`config.mk`:
```
export PLATFORM = asap7
export DESIGN_NAME = dmem_dump_arbiter
export DESIGN_NICKNAME = d
export VERILOG_FILES = /design/src/rtl/dmem_dump_arbiter.sv
export SDC_FILE = /design/constraint.sdc
export NUM_CORES = 1
export LEC_CHECK = 0
export BUFFER_PORTS_ARGS = -buffer_cell BUFx2_ASAP7_75t_R
export CORE_ASPECT_RATIO = 0.9
export CORE_MARGIN = 1
export CORE_UTILIZATION = 25
export CORNER = WC
export DETAILED_ROUTE_END_ITERATION = 10
export SLEW_MARGIN = 10
export SYNTH_ARGS = -nofsm -noshare
export SYNTH_HDL_FRONTEND = slang
export SYNTH_SLANG_ARGS = --single-unit
```
`constraint.sdc`:
```
# times in ps, capacitances in fF
create_clock -name clk -period 365 [get_ports clk]
set_input_delay 0 -clock clk [delete_from_list [all_inputs] [get_ports clk]]
set_output_delay 0 -clock clk [all_outputs]
set_load 1 [all_outputs]
```
`src/rtl/dmem_dump_arbiter.sv`:
```
// rtl/dmem_dump_arbiter.sv - data RAM port arbiter between pipeline MEM stage and debug dump sequencer
module dmem_dump_arbiter #(
  parameter int NB_DATA = 32,
  parameter int NB_ADDR = 8,
  parameter int N_WORDS = 256
) (
  input  logic               clk,
  input  logic               i_rst_n,
  input  logic               i_mem_we,
  input  logic [NB_DATA-1:0] i_mem_addr,
  input  logic [NB_DATA-1:0] i_mem_wdata,
  output logic [NB_DATA-1:0] o_mem_rdata,
  input  logic               i_halt,
  input  logic               i_dump_start,
  output logic [NB_DATA-1:0] o_dump_data,
  output logic               o_dump_valid,
  input  logic               i_dump_ready,
  output logic               o_dump_busy,
  output logic               o_dump_done,
  output logic               o_pipe_stall,
  output logic               o_ram_we,
  output logic [NB_ADDR-1:0] o_ram_addr,
  output logic [NB_DATA-1:0] o_ram_wdata,
  input  logic [NB_DATA-1:0] i_ram_rdata
);

  typedef enum logic [2:0] {
    ST_IDLE,
    ST_WAIT_HALT,
    ST_READ,
    ST_SEND,
    ST_DONE
  } state_t;

  // Last dumped word address; the sequencer stops on this compare so cnt never wraps.
  localparam logic [NB_ADDR-1:0] LAST_ADDR = NB_ADDR'(N_WORDS - 1);

  state_t             state;
  logic [NB_ADDR-1:0] cnt;
  logic               debug_owns;

  // Only the low NB_ADDR address bits select a RAM word.
  logic unused_addr_bits;
  assign unused_addr_bits = ^i_mem_addr[NB_DATA-1:NB_ADDR];

  // Dump sequencer: state, word counter and all handshake/status outputs registered together.
  always_ff @(posedge clk or negedge i_rst_n) begin
    if (!i_rst_n) begin
      state        <= ST_IDLE;
      cnt          <= '0;
      o_dump_data  <= '0;
      o_dump_valid <= 1'b0;
      o_dump_done  <= 1'b0;
      o_dump_busy  <= 1'b0;
      o_pipe_stall <= 1'b0;
    end else begin
      case (state)
        ST_IDLE: begin
          if (i_dump_start) begin
            state       <= ST_WAIT_HALT;
            cnt         <= '0;
            o_dump_busy <= 1'b1;
          end
        end
        ST_WAIT_HALT: begin
          if (i_halt) begin
            state        <= ST_READ;
            o_pipe_stall <= 1'b1;
          end
        end
        ST_READ: begin
          o_dump_data  <= i_ram_rdata;
          o_dump_valid <= 1'b1;
          state        <= ST_SEND;
        end
        ST_SEND: begin
          if (i_dump_ready) begin
            o_dump_valid <= 1'b0;
            if (cnt == LAST_ADDR) begin
              state       <= ST_DONE;
              o_dump_done <= 1'b1;
            end else begin
              cnt   <= cnt + 1'b1;
              state <= ST_READ;
            end
          end
        end
        ST_DONE: begin
          o_dump_done  <= 1'b0;
          o_dump_busy  <= 1'b0;
          o_pipe_stall <= 1'b0;
          state        <= ST_IDLE;
        end
        default: begin
          state        <= ST_IDLE;
          o_dump_valid <= 1'b0;
          o_dump_done  <= 1'b0;
          o_dump_busy  <= 1'b0;
          o_pipe_stall <= 1'b0;
        end
      endcase
    end
  end

  // Debug holds the port from READ through DONE; decoded from the registered state only.
  always_comb begin
    debug_owns = (state == ST_READ) || (state == ST_SEND) || (state == ST_DONE);
  end

  // RAM port mux; pipeline stores are dropped while debug owns the port and during reset.
  always_comb begin
    o_ram_we    = 1'b0;
    o_ram_addr  = cnt;
    o_ram_wdata = '0;
    if (!debug_owns) begin
      o_ram_we    = i_mem_we & i_rst_n;
      o_ram_addr  = i_mem_addr[NB_ADDR-1:0];
      o_ram_wdata = i_mem_wdata;
    end
  end

  // Read data always passes straight through to the pipeline.
  always_comb begin
    o_mem_rdata = i_ram_rdata;
  end

endmodule

```
# [Word-level counts from Yosys, hierarchy flattened]
# Index checks and enable logic that the tools add are counted.
[totals] input_bits=102 out_inout_bits=109 regBits=47
[op_classes] bitwise_logic=5 reduce_logical=14 mux=21 n_eq_ne=10 addsub=1
[op_table] cell="two-way mux 32 bit" count=1
[op_table] cell="two-way mux 8 bit" count=4
[op_table] cell="case mux 8 bit (2 select lines)" count=1
[op_table] cell="two-way mux 3 bit" count=4
[op_table] cell="case mux 3 bit (4 select lines)" count=1
[op_table] cell="OR reduction 3 bit" count=4
[op_table] cell="!= test 2 bit, second input constant" count=5
[op_table] cell="adder 8 x 1 -> 8 bit, second input constant" count=1
[op_table] cell="== test 8 bit, second input constant" count=1
[op_table] cell="== test 3 x 2 -> 1 bit, second input constant" count=2
[op_table] cell="two-way mux 1 bit" count=6
[op_table] cell="case mux 1 bit (2 select lines)" count=3
[op_table] cell="AND reduction 2 bit" count=3
[op_table] cell="AND reduction 3 bit" count=2
[op_table] cell="inverter 1 bit" count=4
[op_table] cell="AND reduction 4 bit" count=1
[op_table] cell="== test 3 x 1 -> 1 bit, second input constant" count=1
[op_table] cell="== test 3 bit, second input constant" count=1
[op_table] cell="zero test 3 bit" count=1
[op_table] cell="case mux 1 bit (3 select lines)" count=1
[op_table] cell="logical OR 1 bit" count=2
[op_table] cell="nonzero test 2 bit" count=1
[op_table] cell="AND 1 bit" count=1

# [Depth between registers and ports, before layout]
# Gate-level depths: netlist (run 1).
[depth] ltp_word=4 mapped_depth=7

# [Worst setup path after synthesis (run 1)]
# OpenSTA, ideal clock, no wires.
[synth_timing] path_kind="reg2reg" start="reg cnt[2]" end="reg cnt[6]" path_stages_with_launch=7 t_arrival_ps=387.4 n_path_buf=2 slack_ps=-33.3 path_cell_list="DFFASRHQNx1 OR4x1 BUFx6f OA211x2 OR4x1 AO32x1 BUFx3"
[synth_between] elab_chain_cells=4 word_cells_on_any_way=7 cone_classes="1 x add/sub; 2 x eq/ne; 3 x mux; 1 x reduce/logical"
[synth_lines] element="from (decl)" line_no="39" source="logic [NB_ADDR-1:0] cnt;"
[synth_lines] element="from (signal assigned)" line_no="83" source="cnt <= cnt + 1'b1;"
[synth_lines] element="adder 8 x 1 -> 8 bit" line_no="83"
[synth_lines] element="two-way mux 8 bit" line_no="79" source="if (cnt == LAST_ADDR) begin"
[synth_lines] element="two-way mux 8 bit" line_no="77" source="if (i_dump_ready) begin"
[synth_lines] element="case mux 8 bit (2 select lines)" line_no="57" source="case (state)"
# Parallel ways exist; a longest one is shown, timed or not. The select of a mux whose other input is x is not followed.
# A chain may end at the register's enable or synchronous reset.

# [Worst setup path in the final report (run 1)]
[layout_timing] start="reg state[2]" end="out o_ram_addr[1]"
[layout_between] elab_chain_cells=4 word_cells_on_any_way=6 cone_classes="3 x eq/ne; 1 x mux; 2 x reduce/logical"
[layout_lines] element="from (decl)" line_no="38" source="state_t state;"
[layout_lines] element="from (signal assigned)" line_no="49" source="state <= ST_IDLE;"
[layout_lines] element="from (signal assigned)" line_no="60" source="state <= ST_WAIT_HALT;"
[layout_lines] element="from (signal assigned)" line_no="67" source="state <= ST_READ;"
[layout_lines] element="== test 3 x 2 -> 1 bit" line_no="107" source="debug_owns = (state == ST_READ) || (state == ST_SEND) || (state == ST_DONE);"
[layout_lines] element="logical OR 1 bit" line_no="107"
[layout_lines] element="logical OR 1 bit (*)" line_no="107"
[layout_lines] element="two-way mux 8 bit (*)" line_no="115" source="if (!debug_owns) begin"
[layout_lines] element="to (decl)" line_no="22" source="output logic [NB_ADDR-1:0] o_ram_addr,"
# Every way passes the cells marked *; elsewhere a longest branch is shown, timed or not.

==> results of run 1 <==
[worst max-delay path: stages, from the launching register on]
cell	delay, ps
DFFASRHQNx1	104
BUFx6f	38
OR3x2	71
BUFx6f	39
AND3x1	26
AO21x1	33
BUFx3	28
[cells in the final DEF (no fill, tap or decap), drive strengths merged]
| cell type | n |
|---|---|
| TIEHI | 47 |
| OR3 | 7 |
| OR2 | 1 |
| AOI21 | 2 |
| OA21 | 4 |
| DFFASRHQN | 47 |
| INV | 50 |
| OAI22 | 1 |
| NOR3 | 1 |
| NAND2 | 6 |
| OR4 | 6 |
| AND3 | 50 |
| AO31 | 1 |
| AND2 | 1 |
| AO21 | 46 |
| OR5 | 3 |
| NOR2 | 39 |
| AO32 | 5 |
| OA211 | 2 |
| BUF | 347 |
| AND4 | 5 |
| OAI21 | 1 |
[sequential cells by signal (all words and copies together) (netlist names)]
register      count
o_dump_busy       1
cnt               8
o_pipe_stall      1
o_dump_data      32
state             3
o_dump_valid      1
o_dump_done       1
[routing by layer]
| metal | vias to the layer above | part of all wire (%) | global-route usage [%] |
|---|---|---|---|
| M1 | 1687 | - | - |
| M2 | 2239 | 36 | 14.6 |
| M3 | 319 | 46 | 13.2 |
| M4 | 76 | 14 | 3.20 |
| M5 | 0 | 4.4 | 1.82 |
| M6 | 0 | 0 | 0 |
| M7 | - | 0 | 0 |
[cell type report]
type                            count  area [sq um]
Fill cell                         773          91.4
Tie cell                           47          2.06
Sequential cell                    47          17.8
Multi-Input combinational cell    181          17.1
Timing Repair Buffer              340          26.4
Clock buffer                        7         0.787
Inverter                           49          2.16
Clock inverter                      1        0.0875
Tap cell                           88          2.57
[cell usage after synthesis]
master | count | area [sq um]
AND2x2 | 1 | 0.0875
AND3x1 | 50 | 4.37
AND4x1 | 5 | 0.510
AO21x1 | 46 | 4.02
AO31x2 | 1 | 0.233
AO32x1 | 5 | 0.583
AOI21x1 | 2 | 0.233
BUFx2 | 48 | 3.50
BUFx3 | 5 | 0.437
BUFx6f | 3 | 0.437
BUFx8 | 1 | 0.175
DFFASRHQNx1 | 47 | 17.8
INVx1 | 48 | 2.10
INVx2 | 1 | 0.0583
NAND2x1 | 6 | 0.525
NOR2x1 | 39 | 3.41
NOR3x1 | 1 | 0.160
OA211x2 | 2 | 0.233
OA21x2 | 4 | 0.408
OAI21x1 | 1 | 0.117
OAI22x1 | 1 | 0.146
OR2x2 | 1 | 0.0875
OR3x1 | 6 | 0.525
OR4x1 | 6 | 0.612
OR5x1 | 1 | 0.117
OR5x2 | 2 | 0.262
TIEHIx1 | 1 | 0.0437
[worst min-delay path by stage]
stage | start | end | slack (ps) | cells past startpoint
3_3_place_gp | i_ram_rdata[15] | o_dump_data[15]$_DFFE_PN0P_ | 38 | 2
4_1_cts | i_dump_ready | state[2]$_DFFE_PN0P_ | 0.2 | 4
2_1_floorplan | i_rst_n | cnt[0]$_DFFE_PN0P_ | -28 | 0
6_report | i_dump_ready | state[2]$_DFFE_PN0P_ | 2 | 4
5_1_grt | i_dump_ready | state[2]$_DFFE_PN0P_ | 0.7 | 4
3_5_place_dp | i_ram_rdata[19] | o_dump_data[19]$_DFFE_PN0P_ | 39 | 2
[per-stage QoR]
step           power [mW]  setup TNS, ps
2_1_floorplan       0.459          -77.4
5_1_grt             0.721          -2838
6_report            0.691          -1934
4_1_cts             0.688          -2070
3_3_place_gp        0.581          -1.93
3_5_place_dp        0.584          -11.3
[kinds of logic (layout without fill, tap and decap cells)]
family                 Yosys count  after routing  synth area share [%]
DFF                             47             47                  43.2
buffers and inverters          106            397                  16.3
other                            1             47                 0.106
AOI/OAI and AO/OA               62             62                  14.5
and+or+nand+nor                118            119                  25.9
[power by group]
group	internal (mW)	switching [mW]
combinational	0.220	0.177
clock	0.0316	0.0391
sequential	0.186	0.0358
[repair_timing]
item | in CTS | in global routing
cloned | 5 | 0
hold endpoints to repair | 86 | 0
setup endpoints to repair | 44 | 82
hold buffers | 104 | 0
pin swaps | 23 | 8
gates resized for setup | 40 | 12
setup buffers | 12 | 4
==> impl_metrics.py, run 1 <==
metrics = {
    "sta": {
        "fin_hold_ws_ps": 2.27,
        "setup_viol": 48,
        "setup_ws_ps": -57.6,
        "skew_ps": 5.27,
        "layout_min_cycle_time_ps": 423,
        "rsz0062_at_grt": "true",
        "slew_violations": 0,
        "finalCritPeriodShare_pct": 116,
        "finalHoldViolations": 0,
        "worst_pin_slew_ps": 146,
        "max_freq_mhz": 2370,
        "relSlewSlack_pct": 54.4,
    },
    "floorplanning": {
        "die-height_um": 14.2,
        "rows": 44,
        "initial_core_util_pct": 25.7,
        "core_sq_um": 160,
        "dieWidth_um": 15.5,
        "pin_count": 211,
        "fp.dieArea_sq_um": 220,
    },
    "clocking": {
        "cts.clk_slew.worst_paths_ps": 39,
        "clock_latency_ps": 83,
        "htree_levels": 2,
        "cts_buffers": 5,
        "clock_path_buffers": 2,
        "cts_sinks": 47,
        "root_buffer": "BUFx4",
        "cts_tree": "done",
    },
    "place": {
        "hpwl_um": 875,
        "port_buffers": 186,
        "dp_cells": 630,
        "gp_congestion": 0.535,
        "dpl_cell_area_sq_um": 57.8,
        "dp_slack_ps": -6.27,
    },
    "global_route": {
        "grt_max_degree": 48,
        "grtUsageTotal_pct": 6.73,
        "grt_pass1_vias": 4143,
        "grt_pass1_wl_um": 1960,
        "globalRouteOverflowTotal": 0,
    },
    "routing": {
        "drc_errors": 0,
        "wl_m2_um": 442,
        "drt_iter0_markers": 114,
        "ant_nets": 0,
        "wl_per_cell_um": 1.64,
        "dr.pass1.iters": 4,
        "route.m4.wl_um": 171,
        "via_per_inst": 5.69,
        "vias": 4321,
        "wl_um": 1240,
        "m3_wirelength_um": 573,
    },
    "outcome": {
        "violations": "negative setup slack",
        "status": "complete, but fails checks",
    },
    "yosys": {
        "netlist_area_sq_um": 41.2,
        "syn_avg_cell_area_sq_um": 0.123,
        "synth.distinct_cells": 27,
        "ys_seq_area_share_pct": 43.2,
        "netlist_instances": 334,
        "synth-seq-cells": 47,
        "ys_warn_count": 1,
    },
    "setup_path": {
        "cp-endpoint": "o_ram_addr[1]",
        "r2r_end": "cnt[4]$_DFFE_PN0P_",
        "critical_path_class": "flop to primary output",
        "r2r_cells": 6,
        "rrSetupSlack_ps": -6,
        "r2r-start": "state[2]$_DFFE_PN0P_",
        "startpoint": "state[2]$_DFFE_PN0P_",
        "start_kind": "flop",
        "critical_path_arrival_ps": 423,
        "end_kind": "primary output",
        "worst-path-max-fanout": 7,
        "crit_required_ps": 365,
    },
    "cells_and_area": {
        "syn_to_final_growth_pct": 67.2,
        "antenna_cells": 0,
        "utilization_pct": 43.0,
        "stdcell_count": 760,
        "stdcell_area_sq_um": 68.9,
        "drive_above_1_share_pct": 54.8,
        "fin_nets": 773,
    },
    "run": {
        "max-cap-violations": 0,
    },
    "power": {
        "power_density_mw_per_mm2": 10000,
        "ir_worst_vdd_mv": 2.19,
        "p_leak_nw": 812,
    },
    "worst_hold_path": {
        "hold_class": "input port to flop",
    },
}
No activity file was read; power rests on OpenSTA's default activity.
==> inputs of run 2 (changes only) <==
- CELL_PAD_IN_SITES_DETAIL_PLACEMENT: not set -> 1
- CELL_PAD_IN_SITES_GLOBAL_PLACEMENT: not set -> 2
- CORE_UTILIZATION: 25 -> 22
- PLACE_DENSITY_LB_ADDON: not set -> 0.1
==> run 2 against run 1 <==
Compared with the run above: the run still ends with negative setup slack unresolved; clock skew shrank 1.0 ps; first-iteration DRC count shrank 44%; core utilization shrank 5.1 points; routed wire length grew 9.6%; clock power grew 3.4%; sequential power is essentially flat; maximum frequency grew 0.99%; clock-buffer cell count is the same; final area grew 0.25%.
==> impl_metrics.py, run 2 (synthesized netlist as in run 1, its figures left out) <==
metrics = {
    "outcome": {
        "status": "complete, but fails checks",
        "violations": "negative setup slack",
    },
    "cells_and_area": {
        "regMostFlops": "o_dump_data",
        "fin_nets": 769,
        "stdcell_area_sq_um": 69.1,
        "antenna_cells": 0,
        "stdcell_count": 761,
        "syn_to_final_growth_pct": 67.7,
        "drive_above_1_share_pct": 54.0,
        "final_common_cell": "BUFx2",
        "largest_reg_flops": 32,
        "reg.largest.list": "o_dump_data: 32 flops, cnt: 8 flops, state: 3 flops",
        "layout_common_cells": "278 x BUFx2, 50 x AND3x1, 48 x INVx1",
    },
    "setup_path": {
        "cp_slowest_cell": "DFFASRHQNx1",
        "start_kind": "flop",
        "critical_path.max_stage_delay_ps": 104,
        "crit_chain": "BUFx6f > OR3x2 > NAND2x1 > AO21x1 > BUFx3",
        "critical_path_class": "flop to primary output",
        "r2r-start": "state[1]$_DFFE_PN0P_",
        "rrSetupSlack_ps": -21,
        "crit_family": "simple AND/OR/NAND/NOR gates",
        "r2r_end": "cnt[2]$_DFFE_PN0P_",
        "end_kind": "primary output",
        "r2r_cells": 6,
        "critical_path_arrival_ps": 418,
        "worst-path-buf-inv": 2,
        "worst-path-max-fanout": 8,
        "crit_required_ps": 365,
    },
    "global_route": {
        "grt_pass1_wl_um": 2100,
        "grtUsageTotal_pct": 6.66,
        "grt_pass1_vias": 4372,
        "grt_max_degree": 48,
        "globalRouteOverflowTotal": 0,
    },
    "sta": {
        "finalCritPeriodShare_pct": 115,
        "max_freq_mhz": 2390,
        "rsz0062_at_grt": "true",
        "finalHoldViolations": 0,
        "relSlewSlack_pct": 54.5,
        "skew_ps": 4.24,
        "worst_pin_slew_ps": 146,
        "layout_min_cycle_time_ps": 418,
        "setup_viol": 49,
        "setup_ws_ps": -53.5,
        "slew_violations": 0,
        "fin_hold_ws_ps": 14.5,
    },
    "clocking": {
        "cts_buffers": 5,
        "cts.clk_slew.worst_paths_ps": 37,
        "cts_tree": "done",
        "root_buffer": "BUFx4",
        "htree_levels": 2,
        "clock_latency_ps": 83,
        "cts_sinks": 47,
        "clock_path_buffers": 2,
    },
    "power": {
        "intPower_uw": 442,
        "total_power_uw": 691,
        "pwr-share-seq_pct": 31.8,
        "ir_worst_vdd_mv": 2.34,
        "p_sw_uw": 248,
        "clkPwrFrac_pct": 10.6,
        "switching_share_pct": 35.9,
        "power_density_mw_per_mm2": 10000,
        "comb_power_share_pct": 57.7,
        "p_leak_nw": 824,
    },
    "floorplanning": {
        "rows": 47,
        "initial_core_util_pct": 22.6,
        "core_sq_um": 182,
        "pin_count": 211,
        "die-height_um": 15.0,
        "dieWidth_um": 16.4,
        "fp.dieArea_sq_um": 246,
    },
    "routing": {
        "wl_per_cell_um": 1.79,
        "drc_errors": 0,
        "ant_nets": 0,
        "drt_iter0_markers": 64,
        "vias": 4176,
        "wl_um": 1360,
        "dr.pass1.iters": 3,
        "via_per_inst": 5.49,
    },
    "place": {
        "dp_slack_ps": -7.05,
        "dpl_cell_area_sq_um": 58.1,
        "hpwl_um": 988,
        "port_buffers": 186,
        "gp_congestion": 0.539,
        "dp_cells": 636,
    },
    "worst_hold_path": {
        "hold_class": "input port to flop",
        "hp-start": "i_dump_start",
        "whs_path_depth": 4,
        "min_to": "o_dump_busy$_DFFE_PN0P_",
    },
    "run": {
        "max-cap-violations": 0,
    },
}
[run 2: cell types whose count changed in the layout (fill, tap and decap cells not counted), moves of 2 or more]
cell | previous run | this run
NAND2x2 | 2 | 0
BUFx2 | 294 | 278
NAND2x1 | 4 | 6
BUFx3 | 29 | 42
BUFx4f | 3 | 0
BUFx12f | 0 | 2
[run 2: worst max path at each step]
stage / from / endpoint / slack (ps) / cells past startpoint
2_1_floorplan: cnt[0]$_DFFE_PN0P_ / cnt[6]$_DFFE_PN0P_ / -29 / 6
3_3_place_gp: cnt[3]$_DFFE_PN0P_ / o_dump_done$_DFFE_PN0P_ / -7 / 4
3_5_place_dp: cnt[3]$_DFFE_PN0P_ / o_dump_done$_DFFE_PN0P_ / -7 / 4
4_1_cts: state[2]$_DFFE_PN0P_ / o_ram_addr[1] / -61 / 6
5_1_grt: state[2]$_DFFE_PN0P_ / o_ram_addr[4] / -73 / 5
6_report: state[2]$_DFFE_PN0P_ / o_ram_addr[5] / -53 / 5
[run 2: cell type report]
type,instances,area [sq um]
clock buffer,7,0.889
inverter,49,2.16
multi-input combinational,180,16.8
timing repair buffer,337,26.6
fill,1259,113
tie,47,2.06
tap,94,2.74
sequential,47,17.8
[run 2: repair_timing]
item | 4_1_cts | 5_1_grt
hold endpoints to repair | 84 | 1
endpoints found under the setup margin | 48 | 82
hold buffers | 104 | 1
resized for setup | 51 | 9
setup buffers | 10 | 0
gates cloned | 3 | 0
pin swaps | 19 | 4
[run 2: tightest hold or removal path: cells and delay by family]
kind / cells / cell delay [ps]
AO/OA/AOI/OAI: 1 / 39
buffers and inverters: 2 / 53
AND/OR/NAND/NOR: 1 / 33
[run 2: power by group through the flow]
stage / sequential, mW / clock (mW) / combinational [mW]
6_report: 0.219 / 0.0731 / 0.398
2_1_floorplan: 0.224 / 0 / 0.235
3_5_place_dp: 0.225 / 0 / 0.369
5_1_grt: 0.223 / 0.0802 / 0.424
4_1_cts: 0.220 / 0.0759 / 0.402
3_3_place_gp: 0.225 / 0 / 0.368
[run 2: layer usage]
layer	routed length (um)	GRT usage, %
M7	0	0
M6	0	0
M5	105	3.34
M4	108	2.52
M3	646	13.5
M2	501	13.2
[run 2: through the flow]
| step | utilization [%] | TNS, ps |
|---|---|---|
| global placement | 31.9 | -8.90 |
| CTS | 37.8 | -2232 |
| finish | 37.9 | -2019 |
| global route | 37.9 | -3144 |
| floorplan | - | -77.4 |
| detailed placement | 31.9 | -8.21 |
==> inputs of run 3 (changes only) <==
- BUFFER_PORTS_ARGS: -buffer_cell BUFx2_ASAP7_75t_R -> -buffer_cell BUFx4_ASAP7_75t_R
- CORE_UTILIZATION: 22 -> 23
- CTS_BUF_LIST: not set -> BUFx8_ASAP7_75t_R
==> run 3 against run 2 <==
Compared with the run above: the run still ends with negative setup slack unresolved; via count shrank 2.8%; worst setup slack gained 15 ps; register-to-register slack gained 2 ps; combinational power grew 9.5%; core utilization grew 2.9 points; final cell count shrank 5.3%; hold slack lost 8.9 ps; clock power grew 13%; total power grew 7.0%; sequential power is essentially flat; critical path type unchanged; critical endpoint unchanged; largest power group unchanged.
==> impl_metrics.py, run 3 (synthesized netlist as in run 1, its figures left out) <==
metrics = {
    "sta": {
        "slew_violations": 0,
        "setup_ws_ps": -38.1,
        "finalHoldViolations": 0,
        "finalCritPeriodShare_pct": 110,
        "worst_pin_slew_ps": 181,
        "relSlewSlack_pct": 43.4,
        "layout_min_cycle_time_ps": 403,
        "max_freq_mhz": 2480,
        "skew_ps": 2.74,
        "rsz0062_at_grt": "true",
        "setup_viol": 76,
    },
    "power": {
        "total_power_uw": 739,
        "comb_power_share_pct": 58.9,
        "switching_share_pct": 33.8,
        "p_leak_nw": 919,
        "intPower_uw": 488,
        "ir_worst_vdd_mv": 2.98,
        "clkPwrFrac_pct": 11.2,
        "power_density_mw_per_mm2": 10400,
        "p_sw_uw": 250,
        "pwr-share-seq_pct": 29.9,
    },
    "global_route": {
        "top_usage_layer": "M2",
        "grt_util_m4_pct": 2.86,
        "grt_util_m2_pct": 14.1,
        "grt_pass1_vias": 4096,
        "grt_pass1_wl_um": 2050,
        "grtUsageTotal_pct": 6.72,
        "grt_max_degree": 36,
        "grtUsagem3_pct": 13.3,
        "globalRouteOverflowTotal": 0,
    },
    "routing": {
        "via_per_inst": 5.63,
        "dr.pass1.iters": 3,
        "drt_iter0_markers": 82,
        "wl_um": 1320,
        "ant_nets": 0,
        "drc_errors": 0,
        "wl_per_cell_um": 1.83,
        "vias": 4057,
    },
    "floorplanning": {
        "initial_core_util_pct": 23.6,
        "pin_count": 211,
        "rows": 46,
        "core_sq_um": 174,
        "fp.dieArea_sq_um": 237,
        "die-height_um": 14.7,
        "dieWidth_um": 16.1,
    },
    "place": {
        "hpwl_um": 1010,
        "gp_congestion": 0.542,
        "port_buffers": 186,
        "dp_cells": 634,
        "dp_slack_ps": -7.20,
        "dpl_cell_area_sq_um": 63.3,
    },
    "outcome": {
        "violations": "negative setup slack",
        "status": "complete, but fails checks",
    },
    "setup_path": {
        "worst-path-max-fanout": 6,
        "crit_required_ps": 365,
        "end_kind": "primary output",
        "critical_path_arrival_ps": 403,
        "r2r_end": "o_dump_data[7]$_DFFE_PN0P_",
        "cp.depth": 6,
        "cp_slowest_cell": "DFFASRHQNx1",
        "start_kind": "flop",
        "r2r-start": "state[2]$_DFFE_PN0P_",
        "crit_family": "buffers and inverters",
        "worst-path-buf-inv": 3,
        "r2r_cells": 8,
        "startpoint": "state[2]$_DFFE_PN0P_",
        "critical_path.max_stage_delay_ps": 94,
        "cp-endpoint": "o_ram_addr[5]",
        "crit_chain": "BUFx3 > OR3x2 > BUFx6f > AND3x1 > AO21x1 > BUFx4f",
        "critical_path_class": "flop to primary output",
        "rrSetupSlack_ps": -19,
    },
    "clocking": {
        "clock_path_buffers": 2,
        "cts_tree": "done",
        "cts_sinks": 47,
        "cts.clk_slew.worst_paths_ps": 24,
        "htree_levels": 2,
        "root_buffer": "BUFx8",
        "cts_buffers": 5,
        "clock_latency_ps": 69,
    },
    "cells_and_area": {
        "fin_nets": 731,
        "regMostFlops": "o_dump_data",
        "largest_reg_flops": 32,
        "syn_to_final_growth_pct": 72.5,
        "reg.largest.list": "o_dump_data: 32 flops, cnt: 8 flops, state: 3 flops",
        "stdcell_area_sq_um": 71.1,
        "stdcell_count": 721,
        "final_common_cell": "BUFx4",
        "antenna_cells": 0,
        "layout_common_cells": "176 x BUFx4, 96 x BUFx2, 49 x AND3x1",
        "drive_above_1_share_pct": 51.5,
    },
    "run": {
        "max-cap-violations": 0,
    },
    "worst_hold_path": {
        "hold_class": "input port to flop",
    },
}
## run 3: per-stage QoR
| step | hold slack, ps | TNS (ps) | utilization (%) |
|---|---|---|---|
| after floorplan | -28.2 | -77.4 | - |
| after global routing | 2.78 | -2846 | 40.8 |
| after CTS | 2.44 | -1676 | 40.4 |
| after global placement | 12.1 | -7.75 | 36.3 |
| after detailed placement | 12.7 | -11.2 | 36.3 |
| final | 5.55 | -1849 | 40.8 |
## run 3: worst min-delay path by stage
stage / startpoint / endpoint / slack (ps) / depth (start not counted)
finish: i_halt / state[0]$_DFFE_PN0P_ / 6 / 4
global route: i_halt / state[0]$_DFFE_PN0P_ / 3 / 4
CTS: i_halt / state[0]$_DFFE_PN0P_ / 2 / 4
detailed placement: i_rst_n / o_dump_data[25]$_DFFE_PN0P_ / 13 / 1
global placement: i_rst_n / o_dump_data[21]$_DFFE_PN0P_ / 12 / 1
floorplan: i_rst_n / cnt[0]$_DFFE_PN0P_ / -28 / 0
## run 3: worst min-delay path, stage by stage
cell and delay [ps]:
BUFx4 28, NAND2x1 13, AO21x1 31, AND3x1 25
## run 3: cell type report
cell class                      count  area, sq um
Timing Repair Buffer              299         28.4
Inverter                           49         2.16
Clock inverter                      1       0.0583
Tap cell                           92         2.68
Multi-Input combinational cell    180         16.9
Clock buffer                        6         1.05
Fill cell                        1150          103
Sequential cell                    47         17.8
Tie cell                           47         2.06
## run 3: layer usage
layer  share of wire [%]  wire length (um)
M3                    46               607
M7                     0                 0
M4                   9.4               124
M6                     0                 0
M2                    38               495
M5                   6.7                88
## run 3: power groups by stage
stage	Clock, mW	Combinational (mW)	Sequential [mW]
after floorplan	0	0.235	0.224
after global placement	0	0.412	0.225
after detailed placement	0	0.413	0.225
after CTS	0.0857	0.432	0.221
after global routing	0.0893	0.459	0.225
final	0.0826	0.436	0.221
## run 3: timing repair
item                                   CTS  global route
pin swaps                               14             4
gates resized for setup                 24             5
endpoints found under the hold margin   45             0
cloned                                   1             0
setup endpoints to repair               47            68
setup buffers                            6             5
hold buffers                            68             0
